File: src/rtl/cnna_axi_pkg.sv
// Shared AXI read-path definitions: FSM states, AXI encodings and width helpers
// used by the burst calculator and the DDR-to-RAM read engine.
package cnna_axi_pkg;

    typedef enum logic [2:0] {
        ST_IDLE,
        ST_CALC,
        ST_ADDR,
        ST_DRAIN,
        ST_DONE
    } state_e;

    localparam logic [1:0] AXI_BURST_INCR = 2'b01;
    localparam logic [1:0] AXI_RESP_OKAY  = 2'b00;
    localparam int         C_4KB          = 4096;

    function automatic int clog2(input int value);
        int result;
        int v;
        result = 0;
        v = value - 1;
        while (v > 0) begin
            result = result + 1;
            v = v >> 1;
        end
        return result;
    endfunction

    function automatic int bytes_per_beat(input int data_width);
        return data_width / 8;
    endfunction

    function automatic logic [2:0] arsize_of(input int data_width);
        return 3'(clog2(bytes_per_beat(data_width)));
    endfunction

endpackage

File: src/rtl/axi_burst_calc.sv
// Combinational burst sizing: beats = min(remaining, max burst, beats left before the
// next 4 KB boundary). Shared between the read engine and the future write engine.
module axi_burst_calc
    import cnna_axi_pkg::*;
#(
    parameter int C_DATA_WIDTH  = 128,
    parameter int C_MAX_BURST   = 16,
    parameter int C_LEN_WIDTH   = 16,
    parameter int C_AXLEN_WIDTH = 8
) (
    input  logic [11:0]              I_addr_lo,
    input  logic [C_LEN_WIDTH-1:0]   I_remaining,
    output logic [C_LEN_WIDTH-1:0]   O_beats,
    output logic [C_AXLEN_WIDTH-1:0] O_arlen
);

    localparam int BPB_LOG2 = clog2(bytes_per_beat(C_DATA_WIDTH));

    logic [12:0] to_4kb;
    logic [31:0] cap;
    logic [31:0] beats;

    always_comb begin
        // 13 bits so that an aligned address yields a full 4096-byte window
        to_4kb = (13'(C_4KB) - {1'b0, I_addr_lo}) >> BPB_LOG2;
        cap    = 32'(C_MAX_BURST);
        if ({19'd0, to_4kb} < cap) begin
            cap = {19'd0, to_4kb};
        end
        beats = (32'(I_remaining) < cap) ? 32'(I_remaining) : cap;
    end

    assign O_beats = C_LEN_WIDTH'(beats);
    assign O_arlen = C_AXLEN_WIDTH'(beats - 32'd1);

endmodule

File: src/rtl/axi_rd2ram_mburst.sv
// Multi-burst AXI4 read engine: streams I_len beats from DDR into the ibuf RAM
// write port, splitting at C_MAX_BURST / 4 KB and keeping several bursts in flight.
module axi_rd2ram_mburst
    import cnna_axi_pkg::*;
#(
    parameter int C_M_AXI_ID_WIDTH   = 1,
    parameter int C_M_AXI_ADDR_WIDTH = 32,
    parameter int C_M_AXI_DATA_WIDTH = 128,
    parameter int C_M_AXI_LEN_WIDTH  = 8,
    parameter int C_RAM_ADDR_WIDTH   = 10,
    parameter int C_LEN_WIDTH        = 16,
    parameter int C_MAX_BURST        = 16,
    parameter int C_MAX_OUTSTANDING  = 4
) (
    input  logic                          I_clk,
    input  logic                          I_rst,
    input  logic                          I_ap_start,
    output logic                          O_ap_done,
    output logic                          O_ap_idle,
    output logic                          O_ap_ready,
    input  logic [C_M_AXI_ADDR_WIDTH-1:0] I_base_addr,
    input  logic [C_LEN_WIDTH-1:0]        I_len,
    input  logic [C_RAM_ADDR_WIDTH-1:0]   I_ram_base,
    output logic                          O_err,
    output logic [C_RAM_ADDR_WIDTH-1:0]   O_waddr,
    output logic [C_M_AXI_DATA_WIDTH-1:0] O_wdata,
    output logic                          O_wr,
    output logic [C_M_AXI_ID_WIDTH-1:0]   O_maxi_arid,
    output logic [C_M_AXI_ADDR_WIDTH-1:0] O_maxi_araddr,
    output logic [C_M_AXI_LEN_WIDTH-1:0]  O_maxi_arlen,
    output logic [2:0]                    O_maxi_arsize,
    output logic [1:0]                    O_maxi_arburst,
    output logic [3:0]                    O_maxi_arcache,
    output logic [2:0]                    O_maxi_arprot,
    output logic                          O_maxi_arvalid,
    input  logic                          I_maxi_arready,
    input  logic [C_M_AXI_DATA_WIDTH-1:0] I_maxi_rdata,
    input  logic [1:0]                    I_maxi_rresp,
    input  logic                          I_maxi_rlast,
    input  logic                          I_maxi_rvalid,
    output logic                          O_maxi_rready
);

    localparam int BPB_LOG2 = clog2(bytes_per_beat(C_M_AXI_DATA_WIDTH));
    localparam int OUT_W    = clog2(C_MAX_OUTSTANDING + 1);
    localparam logic [C_M_AXI_ADDR_WIDTH-1:0] ALIGN_MASK =
        {{(C_M_AXI_ADDR_WIDTH - BPB_LOG2){1'b1}}, {BPB_LOG2{1'b0}}};

    state_e                          state_q, state_d;
    logic                            start_prev_q;
    logic [C_M_AXI_ADDR_WIDTH-1:0]   addr_q, addr_d;
    logic [C_LEN_WIDTH-1:0]          remaining_q, remaining_d;
    logic [C_LEN_WIDTH-1:0]          beats_q, beats_d;
    logic [C_M_AXI_LEN_WIDTH-1:0]    arlen_q, arlen_d;
    logic [OUT_W-1:0]                outstanding_q;
    logic [C_RAM_ADDR_WIDTH-1:0]     ram_ptr_q;
    logic [C_RAM_ADDR_WIDTH-1:0]     waddr_q;
    logic [C_M_AXI_DATA_WIDTH-1:0]   wdata_q;
    logic                            wr_q;
    logic                            err_q;

    logic [C_LEN_WIDTH-1:0]          calc_beats;
    logic [C_M_AXI_LEN_WIDTH-1:0]    calc_arlen;
    logic                            accept;
    logic                            ar_hs;
    logic                            r_hs;
    logic                            r_last_hs;

    axi_burst_calc #(
        .C_DATA_WIDTH  (C_M_AXI_DATA_WIDTH),
        .C_MAX_BURST   (C_MAX_BURST),
        .C_LEN_WIDTH   (C_LEN_WIDTH),
        .C_AXLEN_WIDTH (C_M_AXI_LEN_WIDTH)
    ) u_burst_calc (
        .I_addr_lo   (addr_q[11:0]),
        .I_remaining (remaining_q),
        .O_beats     (calc_beats),
        .O_arlen     (calc_arlen)
    );

    assign accept    = (state_q == ST_IDLE) && I_ap_start && !start_prev_q;
    assign ar_hs     = O_maxi_arvalid && I_maxi_arready;
    assign r_hs      = I_maxi_rvalid && O_maxi_rready;
    assign r_last_hs = r_hs && I_maxi_rlast;

    always_comb begin
        state_d     = state_q;
        addr_d      = addr_q;
        remaining_d = remaining_q;
        beats_d     = beats_q;
        arlen_d     = arlen_q;
        case (state_q)
            ST_IDLE: begin
                if (accept) begin
                    state_d     = ST_CALC;
                    addr_d      = I_base_addr & ALIGN_MASK;
                    remaining_d = I_len;
                end
            end
            ST_CALC: begin
                if (remaining_q == '0) begin
                    state_d = ST_DRAIN;
                end else if (outstanding_q < OUT_W'(C_MAX_OUTSTANDING)) begin
                    state_d = ST_ADDR;
                    beats_d = calc_beats;
                    arlen_d = calc_arlen;
                end
            end
            ST_ADDR: begin
                if (I_maxi_arready) begin
                    addr_d      = addr_q + (C_M_AXI_ADDR_WIDTH'(beats_q) << BPB_LOG2);
                    remaining_d = remaining_q - beats_q;
                    state_d     = (remaining_q == beats_q) ? ST_DRAIN : ST_CALC;
                end
            end
            ST_DRAIN: begin
                // the last beat's RAM write is registered in the same cycle the count hits 0
                if (outstanding_q == '0) begin
                    state_d = ST_DONE;
                end
            end
            ST_DONE:  state_d = ST_IDLE;
            default:  state_d = ST_IDLE;
        endcase
    end

    always_ff @(posedge I_clk) begin
        if (I_rst) begin
            state_q       <= ST_IDLE;
            start_prev_q  <= 1'b0;
            addr_q        <= '0;
            remaining_q   <= '0;
            beats_q       <= '0;
            arlen_q       <= '0;
            outstanding_q <= '0;
            ram_ptr_q     <= '0;
            waddr_q       <= '0;
            wdata_q       <= '0;
            wr_q          <= 1'b0;
            err_q         <= 1'b0;
        end else begin
            state_q      <= state_d;
            start_prev_q <= I_ap_start;
            addr_q       <= addr_d;
            remaining_q  <= remaining_d;
            beats_q      <= beats_d;
            arlen_q      <= arlen_d;
            if (ar_hs && !r_last_hs) begin
                outstanding_q <= outstanding_q + OUT_W'(1);
            end else if (r_last_hs && !ar_hs) begin
                outstanding_q <= outstanding_q - OUT_W'(1);
            end
            wr_q <= r_hs;
            if (r_hs) begin
                wdata_q   <= I_maxi_rdata;
                waddr_q   <= ram_ptr_q;
                ram_ptr_q <= ram_ptr_q + C_RAM_ADDR_WIDTH'(1);
            end else if (accept) begin
                ram_ptr_q <= I_ram_base;
            end
            if (accept) begin
                err_q <= 1'b0;
            end else if (r_hs && (I_maxi_rresp != AXI_RESP_OKAY)) begin
                err_q <= 1'b1;
            end
        end
    end

    assign O_ap_done      = (state_q == ST_DONE);
    assign O_ap_ready     = (state_q == ST_DONE);
    assign O_ap_idle      = (state_q == ST_IDLE);
    assign O_err          = err_q;
    assign O_waddr        = waddr_q;
    assign O_wdata        = wdata_q;
    assign O_wr           = wr_q;
    assign O_maxi_arid    = '0;
    assign O_maxi_araddr  = addr_q;
    assign O_maxi_arlen   = arlen_q;
    assign O_maxi_arsize  = arsize_of(C_M_AXI_DATA_WIDTH);
    assign O_maxi_arburst = AXI_BURST_INCR;
    assign O_maxi_arcache = 4'b0011;
    assign O_maxi_arprot  = 3'b000;
    assign O_maxi_arvalid = (state_q == ST_ADDR);
    assign O_maxi_rready  = (state_q != ST_IDLE);

endmodule

File: config.mk
export PLATFORM = asap7
export DESIGN_NAME = axi_rd2ram_mburst
export DESIGN_NICKNAME = d
export VERILOG_FILES = /design/src/rtl/cnna_axi_pkg.sv /design/src/rtl/axi_burst_calc.sv /design/src/rtl/axi_rd2ram_mburst.sv
export SDC_FILE = /design/constraint.sdc
export NUM_CORES = 1
export LEC_CHECK = 0
export ABC_AREA = 1
export BUFFER_PORTS_ARGS = -buffer_cell BUFx4_ASAP7_75t_R
export CORE_MARGIN = 2
export CORE_UTILIZATION = 49
export CORNER = TC
export CTS_BUF_LIST = BUFx4_ASAP7_75t_R BUFx8_ASAP7_75t_R
export CTS_CLUSTER_SIZE = 40
export DETAILED_ROUTE_END_ITERATION = 6
export HOLD_SLACK_MARGIN = 3.0
export PLACE_DENSITY = 0.89
export SLEW_MARGIN = 20
export SYNTH_ARGS = -nofsm -noshare
export SYNTH_HDL_FRONTEND = slang
export SYNTH_SLANG_ARGS = --single-unit
export TNS_END_PERCENT = 1
File: constraint.sdc
# times in ps, capacitances in fF
create_clock -name I_clk -period 360 [get_ports I_clk]
set_input_delay 0 -clock I_clk [delete_from_list [all_inputs] [get_ports I_clk]]
set_output_delay 0 -clock I_clk [all_outputs]
set_load 3 [all_outputs]
==> results of run 1 <==
final timing paths:
path | start | end | slack (ps) | cells past startpoint
setup / recovery | state_q[2] | O_wdata[99] | -33 | 7
hold reg to reg | O_waddr[1] | O_waddr[1] | 53 | 1
setup reg to reg | state_q[2] | O_wdata[99] | -33 | 7
hold / removal | I_base_addr[17] | O_maxi_araddr[17] | -29 | 5
kinds of logic after synthesis:
kind of cell,after synthesis,synth area share
xor+xnor,24,0.0243
compound gates,529,0.351
flops,211,0.386
other cells,2,0.000550
fa+ha+maj,3,0.00385
simple gates,199,0.118
buf+inv,348,0.116
sequential cells by signal, indices dropped and copies added (netlist names):
signal	flops
O_maxi_arlen	5
O_wdata	128
O_maxi_araddr	28
O_err	1
outstanding_q	3
O_wr	1
remaining_q	16
O_waddr	10
beats_q	5
start_prev_q	1
state_q	3
ram_ptr_q	10
through the flow:
stage | setup slack [ps] | hold WS [ps] | TNS [ps] | power, mW | area [um^2]
final | -33.4 | -28.6 | -1145 | 4.49 | 265
after floorplan | -16.8 | 2.57 | -44.9 | 2.85 | 160
after CTS | 1.50 | -68.6 | 0 | 4.17 | 232
after detailed placement | 1.96 | 29.8 | 0 | 3.42 | 199
after global routing | -23.8 | -31.4 | -484 | 4.57 | 265
after global placement | 8.24 | 29.8 | 0 | 3.40 | 199
per-layer routing:
metal / GRT usage / vias to the layer above
M1: - / 6575
M2: 0.262 / 9492
M3: 0.276 / 2133
M4: 0.0610 / 435
M5: 0.0495 / 6
M6: 0.000127 / 2
M7: 0.00291 / -
cell type report:
| class | instances | area, um^2 | area share |
|---|---|---|---|
| timing repair buffer | 1222 | 102 | 0.384 |
| sequential | 211 | 61.6 | 0.232 |
| tie | 17 | 0.744 | 0.00280 |
| tap | 132 | 3.85 | 0.0145 |
| clock inverter | 3 | 0.175 | 0.000660 |
| inverter | 248 | 11.1 | 0.0420 |
| clock buffer | 42 | 6.55 | 0.0247 |
| multi-input combinational | 755 | 79.4 | 0.299 |
repair_timing:
item,in CTS,in global routing
setup buffers,3,4
endpoints found under the hold margin,197,195
endpoints found under the setup margin,4,20
gates resized for setup,1,13
pin swaps,7,20
hold buffers,366,440
power groups by stage:
stage / clock network, mW / logic (mW) / registers, mW
global route: 0.627 / 2.66 / 1.29
finish: 0.612 / 2.60 / 1.28
CTS: 0.595 / 2.32 / 1.25
floorplan: 0 / 1.59 / 1.26
global placement: 0 / 2.13 / 1.27
detailed placement: 0 / 2.15 / 1.27
worst min-delay path: cells and delay by family:
kind / cells / cell delay [ps]
compound gates: 2 / 25
buf+inv: 3 / 58
placed cells by master (no fill, tap or decap), types with 4 or more instances in the layout:
cell type | Yosys | final
AOI21x1 | 62 | 62
OR3x1 | 7 | 7
DFFHQNx1 | 211 | 209
AND3x1 | 34 | 32
NOR2x2 | 3 | 4
INVx2 | 7 | 14
OA211x2 | 18 | 18
AND4x1 | 6 | 5
XNOR2x2 | 8 | 8
TIEHIx1 | 1 | 4
AND2x2 | 29 | 28
NAND2x2 | 4 | 6
AOI211x1 | 4 | 4
TIELOx1 | 1 | 13
BUFx3 | 5 | 36
BUFx8 | 0 | 31
BUFx6f | 1 | 6
AND5x1 | 4 | 4
NAND2x1 | 49 | 47
XOR2x2 | 15 | 15
NOR2x1 | 52 | 51
AO221x1 | 6 | 6
AO21x1 | 77 | 77
OA21x2 | 318 | 318
BUFx4 | 0 | 381
BUFx2 | 93 | 806
INVx1 | 240 | 234
OAI21x1 | 30 | 30
==> reports/qor.txt, run 1 <==
Top post-synthesis cells by count: OA21x2 (318), INVx1 (240), DFFHQNx1 (211), BUFx2 (93), AO21x1 (77)
M4 routed WL: 1100 um
Fin cells: 2,630
Failing checks: hold timing, setup timing
Slew at the pin with the worst max-slew slack: 265 ps
Ports: 392
Residual DRC: 0
Post-DP HPWL: 3470 um
Vias: 18,600
Final-stage net count: 2,678
Layout area overhead: 66.5%
Slew margin rel.: 0.172
Skew final: 7.20 ps
Buf+Inv Stages, Crit Path: 4
Net switching fraction of the power: 0.388
Total global-route track usage: 0.134
Final core occ: 0.830
Core Box Area: 319 um^2
First-pass GRT wire length: 8280 um
GPL Wtd Cong: 0.622
CP Launch Type: flop
Largest net degree at the start of global routing: 133
Part of the power in registers: 0.285
Number of global-route vias before repair: 14,600
Clk pin slew, worst setup/hold paths: 16 ps
Die area: 485 um^2
Die width: 22.0 um
Net switching power: 1.74 mW
Required time of the critical path: 444 ps
Max FO, Critical Path: 77
Synthesized area: 159 um^2
Largest area contributor in the netlist: DFFHQNx1
Share of layout cells above drive strength 1: 0.677
H-tree depth: 1
Number of diodes: 0
Initial DRC count: 456
Synth Flop Type: DFFHQNx1
Tcrit/Tclk final: 1.09
Worst hold path type: primary input to flop
Internal: 2.74 mW
Synth cell types: 44
CTS tree: built
DR pass1 iterations: 4
Most frequent cell after synthesis: OA21x2
Crit path DAT: 477 ps
Seq cells post-synth: 211
Hold WS: -28.6 ps
Final wirelength: 7360 um
Logic pwr share: 0.579
Clk sinks: 211
Initial Util: 0.498
Minimum clock period: 393 ps
Outcome: finished with violations
Post-synthesis sequential area ratio: 0.386
Synth top area share: 0.386
CP peak stage delay: 71 ps
Fin. Hold Viols: 23
Fmax: 2540 MHz
Avg Inst Size Synth: 0.121 um^2
Number of fill cells: 996
Slew Limit Fails: 0
Clock buffer depth: 3
Vias per cell: 7.09
Ys async rst share: 0
Grt total ovfl: 0
MaxCap Viol Count: 0
Root Buffer: BUFx4
Die Ht: 22.0 um
Clock group share of total power: 0.137
Unrepaired setup endpoints after global routing: true
Highest metal used: M7
M3 WL: 3640 um
Synth top area cells: DFFHQNx1 (39%), OA21x2 (20%), INVx1 (6.6%)
Worst Setup End Kind: flop
Critical-path cell list: AND3x1, INVx2, AND2x2, INVx4, BUFx24, OA21x2, BUFx2
Inst Count DP: 1,772
Slowest-stage cell, CP: DFFHQNx1
Total power per unit cell area: 16,900 nW/um^2
Post-route setup slack: -33.4 ps
WL M2: 2010 um
Post-Syn Instances: 1,316
Final Setup Violations: 61
Peak supply drop: 0.00576 V
Num CTS Buffers: 26
Buffers added on ports: 370
DRT antenna net count: 0
Yosys warns: 1
Routed WL per cell: 2.80 um
CP Class: flop to flop
Leakage: 270 nW
Family with the most delay on the worst path: buffers and inverters
Skew-Pair Late Insertion Delay: 100 ps
Row count: 66
(Power assumes the default switching activity.)
==> run 2: changes to the inputs <==
Settings changed: REMOVE_ABC_BUFFERS from default to 1.
==> run 2 against run 1 <==
Against the previous run:
- the run still ends with hold timing, setup timing unresolved
- final cell count hardly changed
- flip-flop and latch count unchanged
- combinational power up 2%
- highest routed layer unchanged
- critical path type unchanged
- die area is the same
==> reports/qor.txt, run 2 (synthesis gave the netlist of run 1 again) <==
CP Launch Type: flop
Fin. Hold Viols: 37
Buf+Inv Stages, Crit Path: 1
Vias: 19,300
Dpl cell area: 198 um^2
Slew margin rel.: 0.448
First-pass GRT wire length: 8580 um
Die width: 22.0 um
Total power per unit cell area: 17,200 nW/um^2
Max reg flops: 128
Final Setup Violations: 6
Unrepaired setup endpoints after global routing: true
Skew-Pair Late Insertion Delay: 101 ps
Final wirelength: 7800 um
Residual DRC: 0
Slew at the pin with the worst max-slew slack: 177 ps
Number of fill cells: 892
Die area: 485 um^2
Hold-critical path depth: 5
Total global-route track usage: 0.139
Most common cell after layout, fill and taps aside: BUFx2
Internal: 2.73 mW
Clk sinks: 211
Grt total ovfl: 0
Worst hold endpoint: O_maxi_araddr[17]
Number of diodes: 0
MaxCap Viol Count: 0
Critical-path cell list: NOR2x1, FAx1, INVx1, OA21x2, OAI21x1, OAI21x1, NAND3x2, NOR2x1, AND2x2, XOR2x2, OAI21x1, AOI21x1
Net switching fraction of the power: 0.398
Inst Count DP: 1,775
Part of the power in registers: 0.282
Initial Util: 0.498
Final-stage net count: 2,681
Num CTS Buffers: 26
CTS tree: built
Clock buffer depth: 3
Routed WL per cell: 2.96 um
Failing checks: hold timing, setup timing
Root Buffer: BUFx4
Logic pwr share: 0.583
CP peak stage delay: 58 ps
Max FO, Critical Path: 6
H-tree depth: 1
Initial DRC count: 372
CP Class: flop to flop
Most frequent cells in the layout: BUFx2 (806), BUFx4 (381), OA21x2 (318)
Largest net degree at the start of global routing: 82
Setup TNS: -28.4 ps
R2R Path Start: O_maxi_araddr[4]
Ports: 392
Core Box Area: 319 um^2
Hold WS: -32.7 ps
Worst Reg2Reg Path Length in Cells: 12
Worst hold path type: primary input to flop
Buffers added on ports: 370
Fmax: 2710 MHz
Peak supply drop: 0.00632 V
FF+latch area: 61.5 um^2
Leakage: 269 nW
Minimum clock period: 369 ps
Skew final: 7.52 ps
Share of layout cells above drive strength 1: 0.674
DRT antenna net count: 0
Required time of the critical path: 443 ps
Die Ht: 22.0 um
Worst Setup End Kind: flop
Dpl ws: 1.03 ps
Outcome: finished with violations
Post-route setup slack: -8.79 ps
Clock group share of total power: 0.135
Clk pin slew, worst setup/hold paths: 16 ps
Slew Limit Fails: 0
Worst Hold Launch: I_base_addr[17]
Area of the multi-input gates: 79.2 um^2
Layout area overhead: 66.1%
Family with the most delay on the worst path: simple AND/OR/NAND/NOR gates
Row count: 66
Net switching power: 1.80 mW
Fin cells: 2,632
Reg2reg end: O_maxi_araddr[31]
Number of global-route vias before repair: 14,500
DR pass1 iterations: 4
Final core occ: 0.828
Post-DP HPWL: 3540 um
Vias per cell: 7.34
GPL Wtd Cong: 0.603
CP most frequent cell: OAI21x1
Final instance area: 264 um^2
Tcrit/Tclk final: 1.02
Slowest-stage cell, CP: DFFHQNx1
FF-to-FF setup slack: -9 ps
Crit path DAT: 452 ps
## run 2: cell types whose count changed in the layout (fill, tap and decap cells not counted), moves of 2 or more
cell,previous run,this run
DFFHQNx1,209,211
BUFx8,31,29
BUFx24,2,0
INVx1,234,236
BUFx3,36,38
INVx2,14,11
BUFx6f,6,9
DFFHQNx2,2,0
## run 2: how the worst max path moves through the flow
stage                                 from           endpoint  slack (ps)  cells past startpoint
after floorplan                 state_q[2]       ram_ptr_q[9]        -559                      7
after global routing      O_maxi_araddr[4]  O_maxi_araddr[31]         -14                     12
after detailed placement  O_maxi_araddr[4]    O_maxi_arlen[2]           1                     13
final                     O_maxi_araddr[4]  O_maxi_araddr[31]          -9                     12
after CTS                 O_maxi_araddr[4]  O_maxi_araddr[31]        -0.4                     12
after global placement    O_maxi_araddr[4]    O_maxi_arlen[2]          12                     13
## run 2: power by group through the flow
stage / clock network [mW] / logic (mW) / registers (mW)
2_1_floorplan: 0 / 1.53 / 1.27
3_3_place_gp: 0 / 2.13 / 1.26
3_5_place_dp: 0 / 2.15 / 1.27
4_1_cts: 0.584 / 2.33 / 1.24
5_1_grt: 0.622 / 2.70 / 1.28
6_report: 0.612 / 2.65 / 1.28
## run 2: routing by layer
metal,global-route usage,up-vias,wire length [um],share of wire
M4,0.0761,442,1590,0.20
M2,0.277,9641,2090,0.27
M3,0.289,2639,3680,0.47
M7,0,-,4,0.00051
M6,0,2,10,0.0013
M1,-,6580,-,-
M5,0.0342,10,424,0.054
## run 2: layout make-up
type / instances / area share
Clock buffer: 40 / 0.0234
Clock inverter: 4 / 0.00116
Inverter: 248 / 0.0420
Multi-Input combinational cell: 755 / 0.300
Sequential cell: 211 / 0.233
Tap cell: 132 / 0.0146
Tie cell: 17 / 0.00281
Timing Repair Buffer: 1225 / 0.384
## run 2: metrics by stage
| step | power (mW) | hold slack (ps) |
|---|---|---|
| 2_1_floorplan | 2.81 | -5.29 |
| 3_3_place_gp | 3.40 | 29.9 |
| 3_5_place_dp | 3.42 | 30.0 |
| 4_1_cts | 4.16 | -68.6 |
| 5_1_grt | 4.60 | -36.1 |
| 6_report | 4.54 | -32.7 |
## run 2: what timing repair did
item                       in CTS  in global routing
pin swaps                       0                  5
setup buffers                   0                  6
resized for setup               1                  7
hold endpoints to repair      200                195
hold buffers                  367                440
setup endpoints to repair       2                 14
cloned                          0                  0
## run 2: worst register-to-register path, delay by kind of cell, from the launching register on
family                     cells  stage delay, ps
AOI/OAI and AO/OA              5              95
xor gates and xnor gates       1              34
adders and majority gates      1              28
buffers and inverters          1              26
DFF                            1              58
and+or+nand+nor                4             111
==> run 3: changes to the inputs <==
Settings changed: CTS_BUF_LIST BUFx4_ASAP7_75t_R BUFx8_ASAP7_75t_R to BUFx2_ASAP7_75t_R BUFx4_ASAP7_75t_R BUFx8_ASAP7_75t_R.
==> run 3 against run 2 <==
Against the previous run:
- critical path type unchanged
- the run still ends with hold timing, setup timing unresolved
- wire length shrank 0.37%
- largest power group unchanged
- clock skew grew 0.28 ps
- clock power shrank 3.4%
==> reports/qor.txt, run 3 (synthesis gave the netlist of run 1 again) <==
Outcome: finished with violations
Failing checks: hold timing, setup timing
Row count: 66
CP startpoint: state_q[0]
Number of global-route vias before repair: 14,400
FF-to-FF setup slack: -22 ps
Reg2reg end: ram_ptr_q[8]
Initial Util: 0.498
Fmax: 2620 MHz
Unrepaired setup endpoints after global routing: true
Inst Count DP: 1,775
Most common cell after layout, fill and taps aside: BUFx2
Die Ht: 22.0 um
Routed WL per cell: 2.95 um
M4 routed WL: 1530 um
Minimum clock period: 382 ps
Critical-path cell list: AND3x1, INVx2, AND2x2, BUFx6f, AND3x1, AO21x1, AND2x2, OA21x2
DR pass1 iterations: 6
Number of diodes: 0
Slew at the pin with the worst max-slew slack: 213 ps
Vias per cell: 7.35
Crit path DAT: 478 ps
Total global-route track usage: 0.141
H-tree depth: 1
Slew Limit Fails: 0
Core Box Area: 319 um^2
Worst Hold Launch: I_maxi_rdata[69]
Leakage: 268 nW
Root Buffer: BUFx4
Total power per unit cell area: 17,100 nW/um^2
Buffers added on ports: 370
Most frequent cells in the layout: BUFx2 (814), BUFx4 (373), OA21x2 (318)
Worst Reg2Reg Path Length in Cells: 8
Final-stage net count: 2,682
Final wirelength: 7770 um
Worst hold path type: primary input to flop
Final Setup Violations: 31
Num CTS Buffers: 26
Slew margin rel.: 0.335
CP Launch Type: flop
CP Class: flop to flop
Largest net degree at the start of global routing: 82
Skew-Pair Late Insertion Delay: 101 ps
Family with the most delay on the worst path: simple AND/OR/NAND/NOR gates
Die width: 22.0 um
Clock buffer depth: 3
Final core occ: 0.827
Number of fill cells: 880
Max reg flops: 128
Clk pin slew, worst setup/hold paths: 16 ps
Hold-critical path depth: 4
Clk sinks: 211
Vias: 19,300
DRT antenna net count: 0
Post-DP HPWL: 3540 um
WL M2: 2160 um
Residual DRC: 0
Fin. Hold Viols: 29
Share of layout cells above drive strength 1: 0.674
M3 WL: 3610 um
MaxCap Viol Count: 0
First-pass GRT wire length: 8670 um
Slowest-stage cell, CP: DFFHQNx1
Ports: 392
Required time of the critical path: 456 ps
R2R Path Start: state_q[0]
CTS tree: built
Initial DRC count: 419
Buf+Inv Stages, Crit Path: 2
Hold WS: -32.6 ps
Post-route setup slack: -21.5 ps
Peak supply drop: 0.00659 V
GPL Wtd Cong: 0.603
Grt total ovfl: 0
Tcrit/Tclk final: 1.06
Fin cells: 2,633
Die area: 485 um^2
Max FO, Critical Path: 81
Worst hold endpoint: O_wdata[69]
Layout area overhead: 66.0%
Skew final: 7.79 ps
CP peak stage delay: 68 ps
Worst Setup End Kind: flop
[run 3: area by class of cell]
class                      instances  area (um^2)  share of cell area
multi-input combinational        755         79.2               0.300
sequential                       211         61.5               0.233
clock inverter                     4        0.306             0.00116
tap                              132         3.85              0.0146
inverter                         248         11.1              0.0420
timing repair buffer            1226          102               0.384
clock buffer                      40         5.96              0.0226
tie                               17        0.744             0.00281
[run 3: worst register-to-register path, delay by kind of cell, from the launching register on]
family | cells | stage delay (ps)
flip-flops | 1 | 68
AO/OA/AOI/OAI | 2 | 49
AND/OR/NAND/NOR | 4 | 208
buffers and inverters | 2 | 53
[run 3: how the worst max path moves through the flow]
stage | endpoint | cells past startpoint
after floorplan | ram_ptr_q[9] | 7
after global placement | O_maxi_arlen[2] | 13
after detailed placement | O_maxi_arlen[2] | 13
after CTS | O_maxi_araddr[31] | 12
after global routing | O_maxi_araddr[31] | 12
final | ram_ptr_q[8] | 8
[run 3: where the power goes]
part           leakage (nW)  switching, mW  internal [mW]  total [mW]
combinational           213           1.35           1.28        2.64
sequential             47.4          0.164           1.12        1.28
clock                  8.16          0.280          0.311       0.591
[run 3: through the flow]
step | total power, mW | setup slack (ps) | hold WS [ps] | instance area [um^2] | setup TNS [ps]
CTS | 4.14 | 0.372 | -68.8 | 231 | 0
finish | 4.51 | -21.5 | -32.6 | 264 | -129
global route | 4.57 | -14.0 | -35.3 | 264 | -125
global placement | 3.40 | 11.8 | 29.9 | 198 | 0
floorplan | 2.81 | -559 | -5.29 | 152 | -82827
detailed placement | 3.42 | 1.03 | 30.0 | 198 | 0
[run 3: what timing repair did]
item | CTS | global route
pin swaps | 0 | 4
endpoints found under the hold margin | 200 | 197
setup endpoints to repair | 1 | 16
gates resized for setup | 1 | 5
hold buffers | 366 | 440
setup buffers | 0 | 8
[run 3: routing by layer]
layer  share of wire  GRT usage
M7           0.00077          0
M6           0.00064          0
M5             0.058     0.0378
M4              0.20     0.0707
M3              0.47      0.288
M2              0.28      0.287
